==> src/rtl/dm_mem_if.sv <==
// dm_mem_if: handshaked single-port word-wide data memory bus
interface dm_mem_if #(parameter int ADDR_W = 12);
   logic              mem_req;
   logic              mem_we;
   logic [ADDR_W-1:0] mem_addr;
   logic [3:0]        mem_be;
   logic [31:0]       mem_wdata;
   logic [31:0]       mem_rdata;
   logic              mem_ack;
   modport master(output mem_req, mem_we, mem_addr, mem_be, mem_wdata, input mem_rdata, mem_ack);
   modport slave(input mem_req, mem_we, mem_addr, mem_be, mem_wdata, output mem_rdata, mem_ack);
endinterface

==> src/rtl/dm_access_ctrl.sv <==
// dm_access_ctrl: MEM-stage load/store sequencer for a handshaked data memory
module dm_access_ctrl #(
   parameter int ADDR_W  = 12,
   parameter int TIMEOUT = 16
) (
   input  logic        clk,
   input  logic        reset,
   input  logic        mem_en,
   input  logic        is_store,
   input  logic [1:0]  word_bit,
   input  logic        load_u,
   input  logic [31:0] addr,
   input  logic [31:0] wdata,
   output logic        stall,
   output logic        align_err,
   output logic        done,
   output logic        bus_err,
   output logic [31:0] rdata,
   dm_mem_if.master    mem
);
   localparam logic [1:0] IDLE = 2'd0, BUSY = 2'd1, DONE = 2'd2;
   localparam int CW = $clog2(TIMEOUT + 1);
   logic [1:0]    state;
   logic [CW-1:0] cnt;
   logic [1:0]    sz, off;
   logic          lu;
   logic          aligned, start, tmo, unused_addr;
   logic [3:0]    be;
   logic [31:0]   wd, ext;
   logic [15:0]   h;
   logic [7:0]    b;
   always_comb begin
      aligned     = (word_bit == 2'd0 && addr[1:0] == 2'd0) || (word_bit == 2'd1 && !addr[0]) || word_bit == 2'd2;
      start       = state == IDLE && mem_en && aligned;
      align_err   = state == IDLE && mem_en && !aligned;
      stall       = start || state == BUSY;
      tmo         = cnt == CW'(TIMEOUT - 1);
      be          = word_bit == 2'd0 ? 4'hf : word_bit == 2'd1 ? (addr[1] ? 4'hc : 4'h3) : 4'h1 << addr[1:0];
      wd          = word_bit == 2'd0 ? wdata : word_bit == 2'd1 ? {2{wdata[15:0]}} : {4{wdata[7:0]}};
      h           = off[1] ? mem.mem_rdata[31:16] : mem.mem_rdata[15:0];
      b           = mem.mem_rdata[{off, 3'b000} +: 8];
      ext         = sz == 2'd0 ? mem.mem_rdata : sz == 2'd1 ? {{16{h[15] & ~lu}}, h} : {{24{b[7] & ~lu}}, b};
      unused_addr = ^addr[31:ADDR_W+2];
   end
   // size/offset/sign are latched at accept so extension never depends on live inputs
   always_ff @(posedge clk) begin
      if (reset) begin
         state         <= IDLE;
         cnt           <= '0;
         sz            <= '0;
         off           <= '0;
         lu            <= 1'b0;
         done          <= 1'b0;
         bus_err       <= 1'b0;
         rdata         <= '0;
         mem.mem_req   <= 1'b0;
         mem.mem_we    <= 1'b0;
         mem.mem_addr  <= '0;
         mem.mem_be    <= '0;
         mem.mem_wdata <= '0;
      end else begin
         done    <= 1'b0;
         bus_err <= 1'b0;
         if (start) begin
            state         <= BUSY;
            cnt           <= '0;
            sz            <= word_bit;
            off           <= addr[1:0];
            lu            <= load_u;
            mem.mem_req   <= 1'b1;
            mem.mem_we    <= is_store;
            mem.mem_addr  <= addr[ADDR_W+1:2];
            mem.mem_be    <= be;
            mem.mem_wdata <= wd;
         end else if (state == BUSY) begin
            if (mem.mem_ack || tmo) begin
               state       <= DONE;
               mem.mem_req <= 1'b0;
               done        <= 1'b1;
               bus_err     <= !mem.mem_ack;
               rdata       <= mem.mem_ack && !mem.mem_we ? ext : '0;
            end else cnt <= cnt + CW'(1);
         end else if (state == DONE) state <= IDLE;
      end
   end
endmodule

==> src/flat_wrapper.sv <==
// flat-port wrapper written by rule: the top's interface ports become plain ports
module dm_access_ctrl_flat 
#(
   parameter int ADDR_W  = 12,
   parameter int TIMEOUT = 16
)
  (clk, reset, mem_en, is_store, word_bit, load_u, addr, wdata, stall, align_err, done, bus_err, rdata, mem_mem_req, mem_mem_we, mem_mem_addr, mem_mem_be, mem_mem_wdata, mem_mem_rdata, mem_mem_ack);
  dm_mem_if #(.ADDR_W(ADDR_W)) mem_i ();
  input  logic clk;
  input  logic reset;
  input  logic mem_en;
  input  logic is_store;
  input  logic [1:0] word_bit;
  input  logic load_u;
  input  logic [31:0] addr;
  input  logic [31:0] wdata;
  output logic stall;
  output logic align_err;
  output logic done;
  output logic bus_err;
  output logic [31:0] rdata;
  output wire logic [$bits(mem_i.mem_req)-1:0] mem_mem_req;
  output wire logic [$bits(mem_i.mem_we)-1:0] mem_mem_we;
  output wire logic [$bits(mem_i.mem_addr)-1:0] mem_mem_addr;
  output wire logic [$bits(mem_i.mem_be)-1:0] mem_mem_be;
  output wire logic [$bits(mem_i.mem_wdata)-1:0] mem_mem_wdata;
  input wire logic [$bits(mem_i.mem_rdata)-1:0] mem_mem_rdata;
  input wire logic [$bits(mem_i.mem_ack)-1:0] mem_mem_ack;
  assign mem_mem_req = mem_i.mem_req;
  assign mem_mem_we = mem_i.mem_we;
  assign mem_mem_addr = mem_i.mem_addr;
  assign mem_mem_be = mem_i.mem_be;
  assign mem_mem_wdata = mem_i.mem_wdata;
  assign mem_i.mem_rdata = mem_mem_rdata;
  assign mem_i.mem_ack = mem_mem_ack;
  dm_access_ctrl #(.ADDR_W(ADDR_W), .TIMEOUT(TIMEOUT)) u_core (.clk(clk), .reset(reset), .mem_en(mem_en), .is_store(is_store), .word_bit(word_bit), .load_u(load_u), .addr(addr), .wdata(wdata), .stall(stall), .align_err(align_err), .done(done), .bus_err(bus_err), .rdata(rdata), .mem(mem_i));
endmodule
==> config.mk <==
export PLATFORM = ihp-sg13g2
export DESIGN_NAME = dm_access_ctrl_flat
export DESIGN_NICKNAME = d
export VERILOG_FILES = /design/src/rtl/dm_mem_if.sv /design/src/rtl/dm_access_ctrl.sv /design/src/flat_wrapper.sv
export SDC_FILE = /design/constraint.sdc
export NUM_CORES = 1
export LEC_CHECK = 0
export BUFFER_PORTS_ARGS = -buffer_cell sg13g2_buf_4
export CAP_MARGIN = 40
export CORE_UTILIZATION = 45
export DETAILED_ROUTE_END_ITERATION = 8
export PLACE_DENSITY = 0.85
export SETUP_SLACK_MARGIN = 0.4
export SYNTH_ARGS = -nofsm -noshare
export SYNTH_HDL_FRONTEND = slang
export SYNTH_SLANG_ARGS = --single-unit
==> constraint.sdc <==
create_clock -name clk -period 1.2 [get_ports clk]
set_input_delay 0.12 -clock clk [delete_from_list [all_inputs] [get_ports clk]]
set_output_delay 0.12 -clock clk [all_outputs]
set_load 0.03 [all_outputs]
# --- Yosys cells after proc, flatten, opt, wreduce, memory -nomap -nowiden ---
# Index checks and enable logic that the tools add are counted.
totals:
  regBits: 96
  in_bits: 104
  out_inout_bits: 86
  elab_cells: 78
classes:
  n_addsub: 1
  n_eq_ne: 8
  n_shift: 2
  mux: 17
  n_bitwise: 6
  reduce_logical: 30
ops:
  columns: ["cell", "count"]
  rows:
  - ["32-bit two-way mux", 5]
  - ["32-bit by 6-bit indexed part select with 8-bit output", 1]
  - ["16-bit two-way mux", 1]
  - ["4-bit two-way mux", 3]
  - ["2-bit logical NOT", 4]
  - ["2-bit AND reduction", 4]
  - ["2-bit by 1-bit == test with 1-bit output (second input constant)", 3]
  - ["1-bit logical AND", 6]
  - ["2-bit two-way mux", 3]
  - ["2-bit nonzero test", 3]
  - ["5-bit by 1-bit adder with 5-bit output (second input constant)", 1]
  - ["5-bit by 4-bit == test with 1-bit output (second input constant)", 1]
  - ["1-bit two-way mux", 5]
  - ["2-bit == test (second input constant)", 2]
  - ["1-bit logical NOT", 4]
  - ["1-bit logical OR", 4]
  - ["1-bit inverter", 4]
  - ["4-bit OR reduction", 1]
  - ["1-bit by 2-bit left shift with 4-bit output (first input constant)", 1]
  - ["3-bit by 2-bit != test with 1-bit output (second input constant)", 1]
  - ["3-bit AND reduction", 1]
  - ["3-bit nonzero test", 1]
  - ["3-bit OR reduction", 1]
  - ["1-bit bitwise AND", 2]
  - ["other kinds (2)", 2]

# --- Logic depth before layout (Yosys ltp) ---
# Gate-level depths: netlist of the first run.
logic_depth:
  ltp_word: 7
  depth_mapped: 8
  mapped_depth_nobuf: 5

# --- Worst setup path before layout of the first run ---
# Ideal clock, no wire load.
synth_path:
  path_kind: "reg-to-reg"
  start: "register u_core.mem.mem_we (netlist name)"
  end: "register u_core.rdata[22]"
  setup_time_ps: 120
  arrival_ps: 960
  required_ps: 1080
  setup_slack_ps: 120
  stages_incl_launch_ff: 8
  n_path_buf: 2
  synth_period_minus_slack_ps: 1080
  path_cell_list: "dfrbpq_1 > nand2b_2 > nor3_2 > nor2b_1 > o21ai_1 > buf_4 > buf_8 > nand3_1"
synth_between:
  elab_chain_len: 3
synth_rtl:
  columns: ["item", "line", "text"]
  rows:
  - ["1-bit logical NOT", "dm_access_ctrl.sv:81", "rdata <= mem.mem_ack && !mem.mem_we ? ext : '0;"]
  - ["1-bit logical AND", "dm_access_ctrl.sv:81", null]
  - ["32-bit two-way mux", "dm_access_ctrl.sv:81", null]
  - ["end signal: assignment", "dm_access_ctrl.sv:81", null]
  - ["end: declaration", "dm_access_ctrl.sv:18", "output logic [31:0] rdata,"]
# No other way between the ends.
# A chain may end at the register's enable or synchronous reset.

# --- Worst setup path in the final report of the first run ---
layout_path:
  start: "register u_core.state[0]"
  end: "register u_core.rdata[28]"
layout_between:
  elab_chain_len: 5
  word_cells_on_any_way: 6
  cone_classes: "eq/ne (1); bitwise (1); reduce/logical (4)"
layout_rtl:
  columns: ["item", "line", "text"]
  rows:
  - ["start: declaration", "dm_access_ctrl.sv:23", "logic [1:0] state;"]
  - ["start signal: assignment", "dm_access_ctrl.sv:48", "state <= IDLE;"]
  - ["start signal: assignment", "dm_access_ctrl.sv:65", "state <= BUSY;"]
  - ["start signal: assignment", "dm_access_ctrl.sv:77", "state <= DONE;"]
  - ["2-bit logical NOT", "dm_access_ctrl.sv:34", "start = state == IDLE && mem_en && aligned;"]
  - ["1-bit logical AND (2 in series)", "dm_access_ctrl.sv:34", null]
  - ["1-bit inverter (no line)", null, null]
  - ["3-bit AND reduction (no line) *", null, null]
# Mark *: on every way between the ends. The rest lies on a longest branch, timed or not.

==> results of run 1 <==
## final cells by class
| class | instances | area, sq um | share of cell area (%) |
|---|---|---|---|
| clock buffer | 31 | 851 | 5.92 |
| multi-input combinational | 372 | 3540 | 24.6 |
| timing repair buffer | 294 | 4380 | 30.5 |
| sequential | 96 | 4720 | 32.8 |
| inverter | 34 | 194 | 1.35 |
| tie | 96 | 697 | 4.84 |
## timing repair
| action | CTS | global route |
|---|---|---|
| setup endpoints to repair | 97 | 103 |
| pin swaps | 25 | 17 |
| setup buffers | 45 | 13 |
| endpoints found under the hold margin | 8 | 1 |
| hold buffers | 8 | 1 |
| gates resized for setup | 91 | 41 |
## cells by family after synthesis
group	synth area share [%]
AOI/OAI and AO/OA	14.5
other	0.0833
buffers and inverters	6.85
muxes	4.60
xor gates and xnor gates	0.500
DFF	54.0
and+or+nand+nor	19.5
## synth_stat cells, drive strengths merged
library cell  instances
tiehi                 1
mux2                 20
a21o                  4
nor3                  6
nor2b                16
xor2                  2
nand3                22
xnor2                 1
buf                  35
nand2b                7
nor2                 31
and2                  3
a22oi                12
and3                  3
dfrbpq               96
o21ai                76
a21oi                43
mux4                  1
inv                  34
or2                   1
nand2               121
nand4                 3
## path summary, 6_finish.rpt
kind	from	end	slack (ps)	cells past startpoint
setup / recovery	u_core.state[0]$_SDFFE_PP0P_	u_core.rdata[28]$_SDFFE_PP0P_	60	8
hold / removal	addr[7]	u_core.mem.mem_addr[5]$_SDFFE_PP0P_	6	3
setup reg to reg	u_core.state[0]$_SDFFE_PP0P_	u_core.rdata[28]$_SDFFE_PP0P_	60	8
hold reg to reg	u_core.mem.mem_wdata[13]$_SDFFE_PP0P_	u_core.mem.mem_wdata[13]$_SDFFE_PP0P_	280	2
## state kept, by name, indices dropped and copies added (netlist names), 2 cells and up
signal / flops
u_core.cnt: 5
u_core.mem.mem_addr: 12
u_core.mem.mem_be: 4
u_core.mem.mem_wdata: 32
u_core.off: 2
u_core.rdata: 32
u_core.state: 2
u_core.sz: 2
## routing by layer
metal	global-route usage (%)	vias up
Metal5	0	-
Metal3	15.9	224
Metal4	0.328	0
Metal1	-	2520
Metal2	25.7	2252
## worst min-delay path: cells and delay by family
family / cells / cell delay (ps)
AO/OA/AOI/OAI: 1 / 50
buffers and inverters: 2 / 90
## where the power goes
| group | total (uW) | internal (uW) | switching (uW) |
|---|---|---|---|
| Combinational | 1100 | 568 | 527 |
| Clock | 3110 | 2120 | 987 |
| Sequential | 4570 | 4510 | 64.2 |
| Total | 8780 | 7200 | 1580 |
## per-stage QoR
step	instance area, sq um	TNS [ps]
2_1_floorplan	9680	0
3_3_place_gp	12000	0
3_5_place_dp	12000	0
4_1_cts	13900	0
5_1_grt	14400	-16.9
6_report	14400	0
==> flow_summary.ini, run 1 <==
[min_path]
hp-class = input pin to register

[sta]
drv_slew = 0
drv_fanout = 1
hold_viol_final = 0
period_needed_ps = 1140
slew_headroom_pct = 92.2
hold_ws_ps = 6.23
max_freq_ghz = 0.881
finalClockSkew_ps = 6.32
setup_viol = 0
tightest_slew_ps = 195
timing.final.crit_share_pct = 94.6
fin_ws_ps = 64.4
rsz0062_at_grt = yes

[drt]
post_drt_wl_per_cell_um = 25.6
top_layer = Metal4
vias = 4996
drc = 0
metal2Wirelength_um = 12100
drt_iter0_drc = 278
vias_per_cell = 5.41
dr_wl_metal3_um = 10400
finalWirelength_um = 23600
postRouteAntennaNets = 0
dr_wl_metal4_um = 1160
drtPass1Iterations = 4

[placement]
pre_cts_ws_ps = 8.19
dp_cells = 825
io_buffers = 171
hpwl_um = 17200
gp_congestion = 0.608

[synth]
netlist_area_sq_um = 8720
yosysSeqAreaShare_pct = 54.0
ys_ff_latch = 96
yosysWarnings = 1
ys_top_cells_by_area = dfrbpq_1 (54%), nand2_1 (10%), o21ai_1 (7.9%), a21oi_1 (4.4%), mux2_1 (4.2%)
syn_inst = 538
yosysTopAreaCell = dfrbpq_1
avgSynthCellArea_sq_um = 16.2
synth_cell_types = 31
yosysTopAreaCellShare_pct = 54.0

[floorplan]
die_w_um = 174
die-area_sq_um = 30300
ios = 190
taps = 0
start_util_pct = 46.2
fp-row-count = 36
die_height_um = 174
coreArea_sq_um = 18900

[global_route]
grt_pass1_wl_um = 35300
first_global_vias = 5040
grt_max_degree = 17
grt_overflow = 0
antenna_found_initial = 0
grt_util_all_layers_pct = 10.2

[setup_path]
cpLargestDelayFamily = simple AND/OR/NAND/NOR gates
worst_setup_path_start_kind = register
cp.buffers_inverters = 3
endpoint_kind = register
cpMostUsedCell = buf_8
cp.required_ps = 1370
cp_slowest_cell = dfrbpq_2
critPathMaxFanout = 6
cp_data_arrival_time_ps = 1310
worst_path_largest_cell_delay_ps = 200
crit_type = register to register
path_cells = buf_8 > nand2b_2 > nor3_2 > nor2b_2 > o21ai_1 > buf_2 > buf_8 > nand3_1

[finish]
final_util_pct = 76.2
most-common-layout-cells = buf_4 (170), nand2_1 (106), tiehi (96)
fillers = 739
mostFrequentLayoutCell = buf_4
n_antenna_cell = 0
fin_cells = 923
layout.nets = 1015
drive_above_1_share_pct = 32.5
area_growth_pct = 65.0

[cts]
numCtsBuffers = 17
clock_sinks = 96
root_buffer = buf_8
insertion_delay_ps = 300
htreeDepth = 4
clk_pin_slew_ps = 30
cts_tree = done
ctsLongestPathBuffers = 2

[run]
max_cap_violations = 0

[power_and_ir_drop]
power_density_nw_per_um2 = 611
p_leak_uw = 0.439
finalPower_uw = 8780
ir_drop_mv = 10.7

[status]
failed_checks = fanout limit
status = finished, violations left
Note: power is estimated with default switching activity, not from simulation.
==> run 2: changes to the inputs <==
Settings changed: CELL_PAD_IN_SITES_DETAIL_PLACEMENT set to 1, CELL_PAD_IN_SITES_GLOBAL_PLACEMENT set to 1, CORE_UTILIZATION 45 to 39, PLACE_DENSITY 0.85 to 0.93, RECOVER_POWER set to 100.
==> flow_summary.ini, run 2 (synthesis gave the netlist of run 1 again) <==
[placement]
gp_congestion = 0.566
pre_cts_ws_ps = -21.0
hpwl_um = 19800
io_buffers = 171
dp_cells = 824

[drt]
post_drt_wl_per_cell_um = 33.8
drc = 0
vias = 5401
postRouteAntennaNets = 0
drtPass1Iterations = 5
drt_iter0_drc = 393
finalWirelength_um = 31600
dr_wl_metal4_um = 1860
metal2Wirelength_um = 17600
vias_per_cell = 5.77
dr_wl_metal3_um = 12100

[setup_path]
endpoint_kind = register
cp.buffers_inverters = 9
cp_data_arrival_time_ps = 1360
worst_path_largest_cell_delay_ps = 190
reg2reg_slack_ps = -7
cp.required_ps = 1350
cpMostUsedCell = buf_2
cp_slowest_cell = dfrbpq_2
crit_type = register to register
worst_setup_path_start_kind = register
critPathMaxFanout = 3
cpLargestDelayFamily = buffers and inverters
path_cells = nor2b_2 > buf_2 > buf_2 > buf_2 > buf_2 > buf_2 > buf_1 > buf_1 > buf_1 > buf_2 > a21oi_2 > nor2b_1

[finish]
layout.nets = 1028
fin_cells = 936
fillers = 1363
most-common-layout-cells = buf_4 (157), tiehi (96), dfrbpq_1 (80)
reg.largest.list = u_core.mem.mem_wdata (32), u_core.rdata (32), u_core.mem.mem_addr (12)
drive_above_1_share_pct = 38.8
area_growth_pct = 71.6
n_antenna_cell = 0
mostFrequentLayoutCell = buf_4

[cts]
ctsLongestPathBuffers = 2
clk_pin_slew_ps = 30
htreeDepth = 4
clock_sinks = 96
insertion_delay_ps = 300
cts_tree = done
numCtsBuffers = 17
root_buffer = buf_8

[sta]
tns_ps = -6.96
timing.final.crit_share_pct = 101
fin_ws_ps = -6.96
setup_viol = 1
slew_headroom_pct = 87.6
hold_viol_final = 0
drv_slew = 0
max_freq_ghz = 0.829
rsz0062_at_grt = yes
tightest_slew_ps = 311
drv_fanout = 1
hold_ws_ps = 28.6
period_needed_ps = 1210
finalClockSkew_ps = 6.30

[global_route]
grt_overflow = 0
grt_util_all_layers_pct = 10.9
first_global_vias = 5397
grt_pass1_wl_um = 41300
grt_max_degree = 17
antenna_found_initial = 0

[power_and_ir_drop]
switching_power_uw = 1750
p_leak_uw = 0.480
clockPowerShare_pct = 35.3
power.internal_uw = 7280
finalPower_uw = 9030
pwr-share-seq_pct = 50.8
ir_drop_mv = 12.7
combPwrFrac_pct = 13.9
switching_share_pct = 19.4
power_density_nw_per_um2 = 604

[floorplan]
die-area_sq_um = 34000
taps = 0
coreArea_sq_um = 21900
fp-row-count = 39
ios = 190
die_w_um = 185
die_height_um = 185
start_util_pct = 39.7

[run]
max_cap_violations = 0

[status]
status = finished, violations left
failed_checks = fanout limit, setup timing

[min_path]
hp-class = input pin to register
-- run 2: through the flow --
stage,utilization [%],area (sq um)
after floorplan,-,9680
after global placement,54.5,12000
after detailed placement,54.5,12000
after CTS,63.8,14000
after global routing,68.2,15000
final,68.2,15000
-- run 2: power by group through the flow --
| stage | Combinational (uW) | Clock (uW) | Sequential (uW) |
|---|---|---|---|
| after floorplan | 370 | 0 | 4690 |
| after global placement | 831 | 0 | 4600 |
| after detailed placement | 862 | 0 | 4610 |
| after CTS | 1020 | 3170 | 4570 |
| after global routing | 1330 | 3340 | 4600 |
| final | 1250 | 3190 | 4590 |
-- run 2: routing by layer --
layer | vias to the layer above | GRT usage (%) | share of wire, %
Metal1 | 2557 | - | -
Metal2 | 2578 | 29.3 | 56
Metal3 | 264 | 15.1 | 38
Metal4 | 2 | 0.608 | 5.9
Metal5 | - | 0 | 0.047
-- run 2: area by class of cell --
type | instances | area (sq um) | share of cell area, %
inverters | 34 | 194 | 1.30
repair buffers | 307 | 4760 | 31.8
multi-input cells | 372 | 3730 | 24.9
tie cells | 96 | 697 | 4.66
flip-flops and latches | 96 | 4730 | 31.6
clock buffers | 31 | 851 | 5.69
-- run 2: final timing paths --
path,startpoint,to,cells past startpoint
worst max-delay path,u_core.state[1]$_SDFFE_PP0P_,u_core.state[0]$_SDFFE_PP0P_,12
worst min-delay path,mem_mem_rdata[16],u_core.rdata[16]$_SDFFE_PP0P_,3
worst min register to register,u_core.mem.mem_addr[0]$_SDFFE_PP0P_,u_core.mem.mem_addr[0]$_SDFFE_PP0P_,2
worst max register to register,u_core.state[1]$_SDFFE_PP0P_,u_core.state[0]$_SDFFE_PP0P_,12
-- run 2: worst reg2reg max path, delay by kind of cell, from the launching register on --
kind / cells / stage delay [ps]
DFF: 1 / 190
AOI/OAI and AO/OA: 1 / 60
and+or+nand+nor: 2 / 190
buffers and inverters: 9 / 610
-- run 2: what timing repair did --
action | 4_1_cts | 5_1_grt
pin swaps | 32 | 43
endpoints found under the hold margin | 15 | 0
setup endpoints to repair | 97 | 105
setup buffers | 41 | 25
resized for setup | 89 | 143
hold buffers | 15 | 0
==> run 3: changes to the inputs <==
--- a/constraint.sdc
+++ b/constraint.sdc
@@ -3,2 +3,2 @@
 set_output_delay 0.12 -clock clk [all_outputs]
-set_load 0.03 [all_outputs]
+set_load 0.1 [all_outputs]
==> flow_summary.ini, run 3 (synthesis gave the netlist of run 1 again) <==
[cts]
root_buffer = buf_8
numCtsBuffers = 17
clk_pin_slew_ps = 30
insertion_delay_ps = 300
clock_sinks = 96
cts_tree = done
ctsLongestPathBuffers = 2
htreeDepth = 4

[finish]
layout.nets = 1031
fin_cells = 939
mostFrequentLayoutCell = buf_1
most-common-layout-cells = buf_1 (152), tiehi (96), buf_4 (92)
n_antenna_cell = 0
multi_input_comb_area_sq_um = 3670
fillers = 1408
drive_above_1_share_pct = 31.6
reg.largest.list = u_core.mem.mem_wdata (32), u_core.rdata (32), u_core.mem.mem_addr (12)
seqCellArea_sq_um = 4780
fin_area_sq_um = 14300
area_growth_pct = 64.5

[drt]
finalWirelength_um = 33400
metal2Wirelength_um = 18700
drc = 0
postRouteAntennaNets = 0
dr_wl_metal4_um = 1990
vias_per_cell = 5.82
dr_wl_metal3_um = 12700
drt_iter0_drc = 486
drtPass1Iterations = 5
post_drt_wl_per_cell_um = 35.6
vias = 5469

[setup_path]
cp-startpoint = u_core.sz[1]$_SDFFE_PP0P_
critPathMaxFanout = 7
cp_data_arrival_time_ps = 1330
worst_setup_path_start_kind = register
cp.required_ps = 1380
r2r_start = u_core.sz[1]$_SDFFE_PP0P_
endpoint_kind = register
reg2reg_slack_ps = 40
crit_type = register to register

[global_route]
grt_util_all_layers_pct = 11.9
grt_max_degree = 17
antenna_found_initial = 0
grt_pass1_wl_um = 44300
grt_overflow = 0
first_global_vias = 5511

[sta]
tns_ps = 0
drv_fanout = 1
tightest_slew_ps = 485
hold_ws_ps = 36.0
finalClockSkew_ps = 10.4
setup_viol = 0
hold_viol_final = 0
timing.final.crit_share_pct = 96.6
max_freq_ghz = 0.862
period_needed_ps = 1160
drv_slew = 0
rsz0062_at_grt = yes
slew_headroom_pct = 80.7

[status]
status = finished, violations left
failed_checks = fanout limit

[power_and_ir_drop]
ir_drop_mv = 11.8
p_leak_uw = 0.502
power_density_nw_per_um2 = 646

[min_path]
hp-class = input pin to register
hp-start = mem_mem_rdata[20]

[floorplan]
coreArea_sq_um = 21900
taps = 0
ios = 190
start_util_pct = 39.7
die_w_um = 185
fp-row-count = 39
die_height_um = 185
die-area_sq_um = 34000

[placement]
gp_congestion = 0.595
hpwl_um = 20000
io_buffers = 171
dp_cells = 830
dpl_cell_area_sq_um = 12300

[run]
max_cap_violations = 0
==> run 3: report_power, final <==
group / internal, uW / switching (uW) / total (uW)
Combinational: 554 / 930 / 1480
Sequential: 4520 / 69.9 / 4590
Clock: 2130 / 1050 / 3180
==> run 3: cell type report <==
cell class | count | share of cell area, %
flip-flops and latches | 96 | 33.4
repair buffers | 310 | 28.9
inverters | 34 | 1.35
tie cells | 96 | 4.86
clock buffers | 31 | 5.94
multi-input cells | 372 | 25.6
==> run 3: worst paths after layout <==
path / endpoint / depth (start not counted)
setup / recovery: u_core.rdata[5]$_SDFFE_PP0P_ / 7
hold / removal: u_core.rdata[20]$_SDFFE_PP0P_ / 3
setup reg to reg: u_core.rdata[5]$_SDFFE_PP0P_ / 7
hold reg to reg: u_core.mem.mem_req$_SDFFE_PP0P_ / 2
==> run 3: worst max-delay path: stages, from the launching register on <==
cell	delay, ps
dfrbpq_2	240
buf_1	100
o21ai_1	100
buf_2	140
mux2_1	170
mux2_1	120
a22oi_1	110
inv_1	60
==> run 3: stage by stage <==
step	setup slack (ps)	util [%]	total power (uW)
floorplan	38.8	-	5410
global placement	17.0	56.1	5800
detailed placement	-87.0	56.1	5840
CTS	116	68.3	9270
global route	-28.0	65.4	9500
finish	40.3	65.4	9250
==> run 3: per-layer routing <==
layer | track usage, % | part of all wire [%]
Metal5 | 0 | 0.0060
Metal3 | 16.5 | 38
Metal4 | 0.489 | 5.9
Metal2 | 32.3 | 56
==> run 3: timing repair <==
action | 4_1_cts | 5_1_grt
setup buffers | 43 | 18
pin swaps | 31 | 30
resized for setup | 159 | 96
hold buffers | 17 | 0
endpoints found under the setup margin | 150 | 162
hold endpoints to repair | 17 | 0
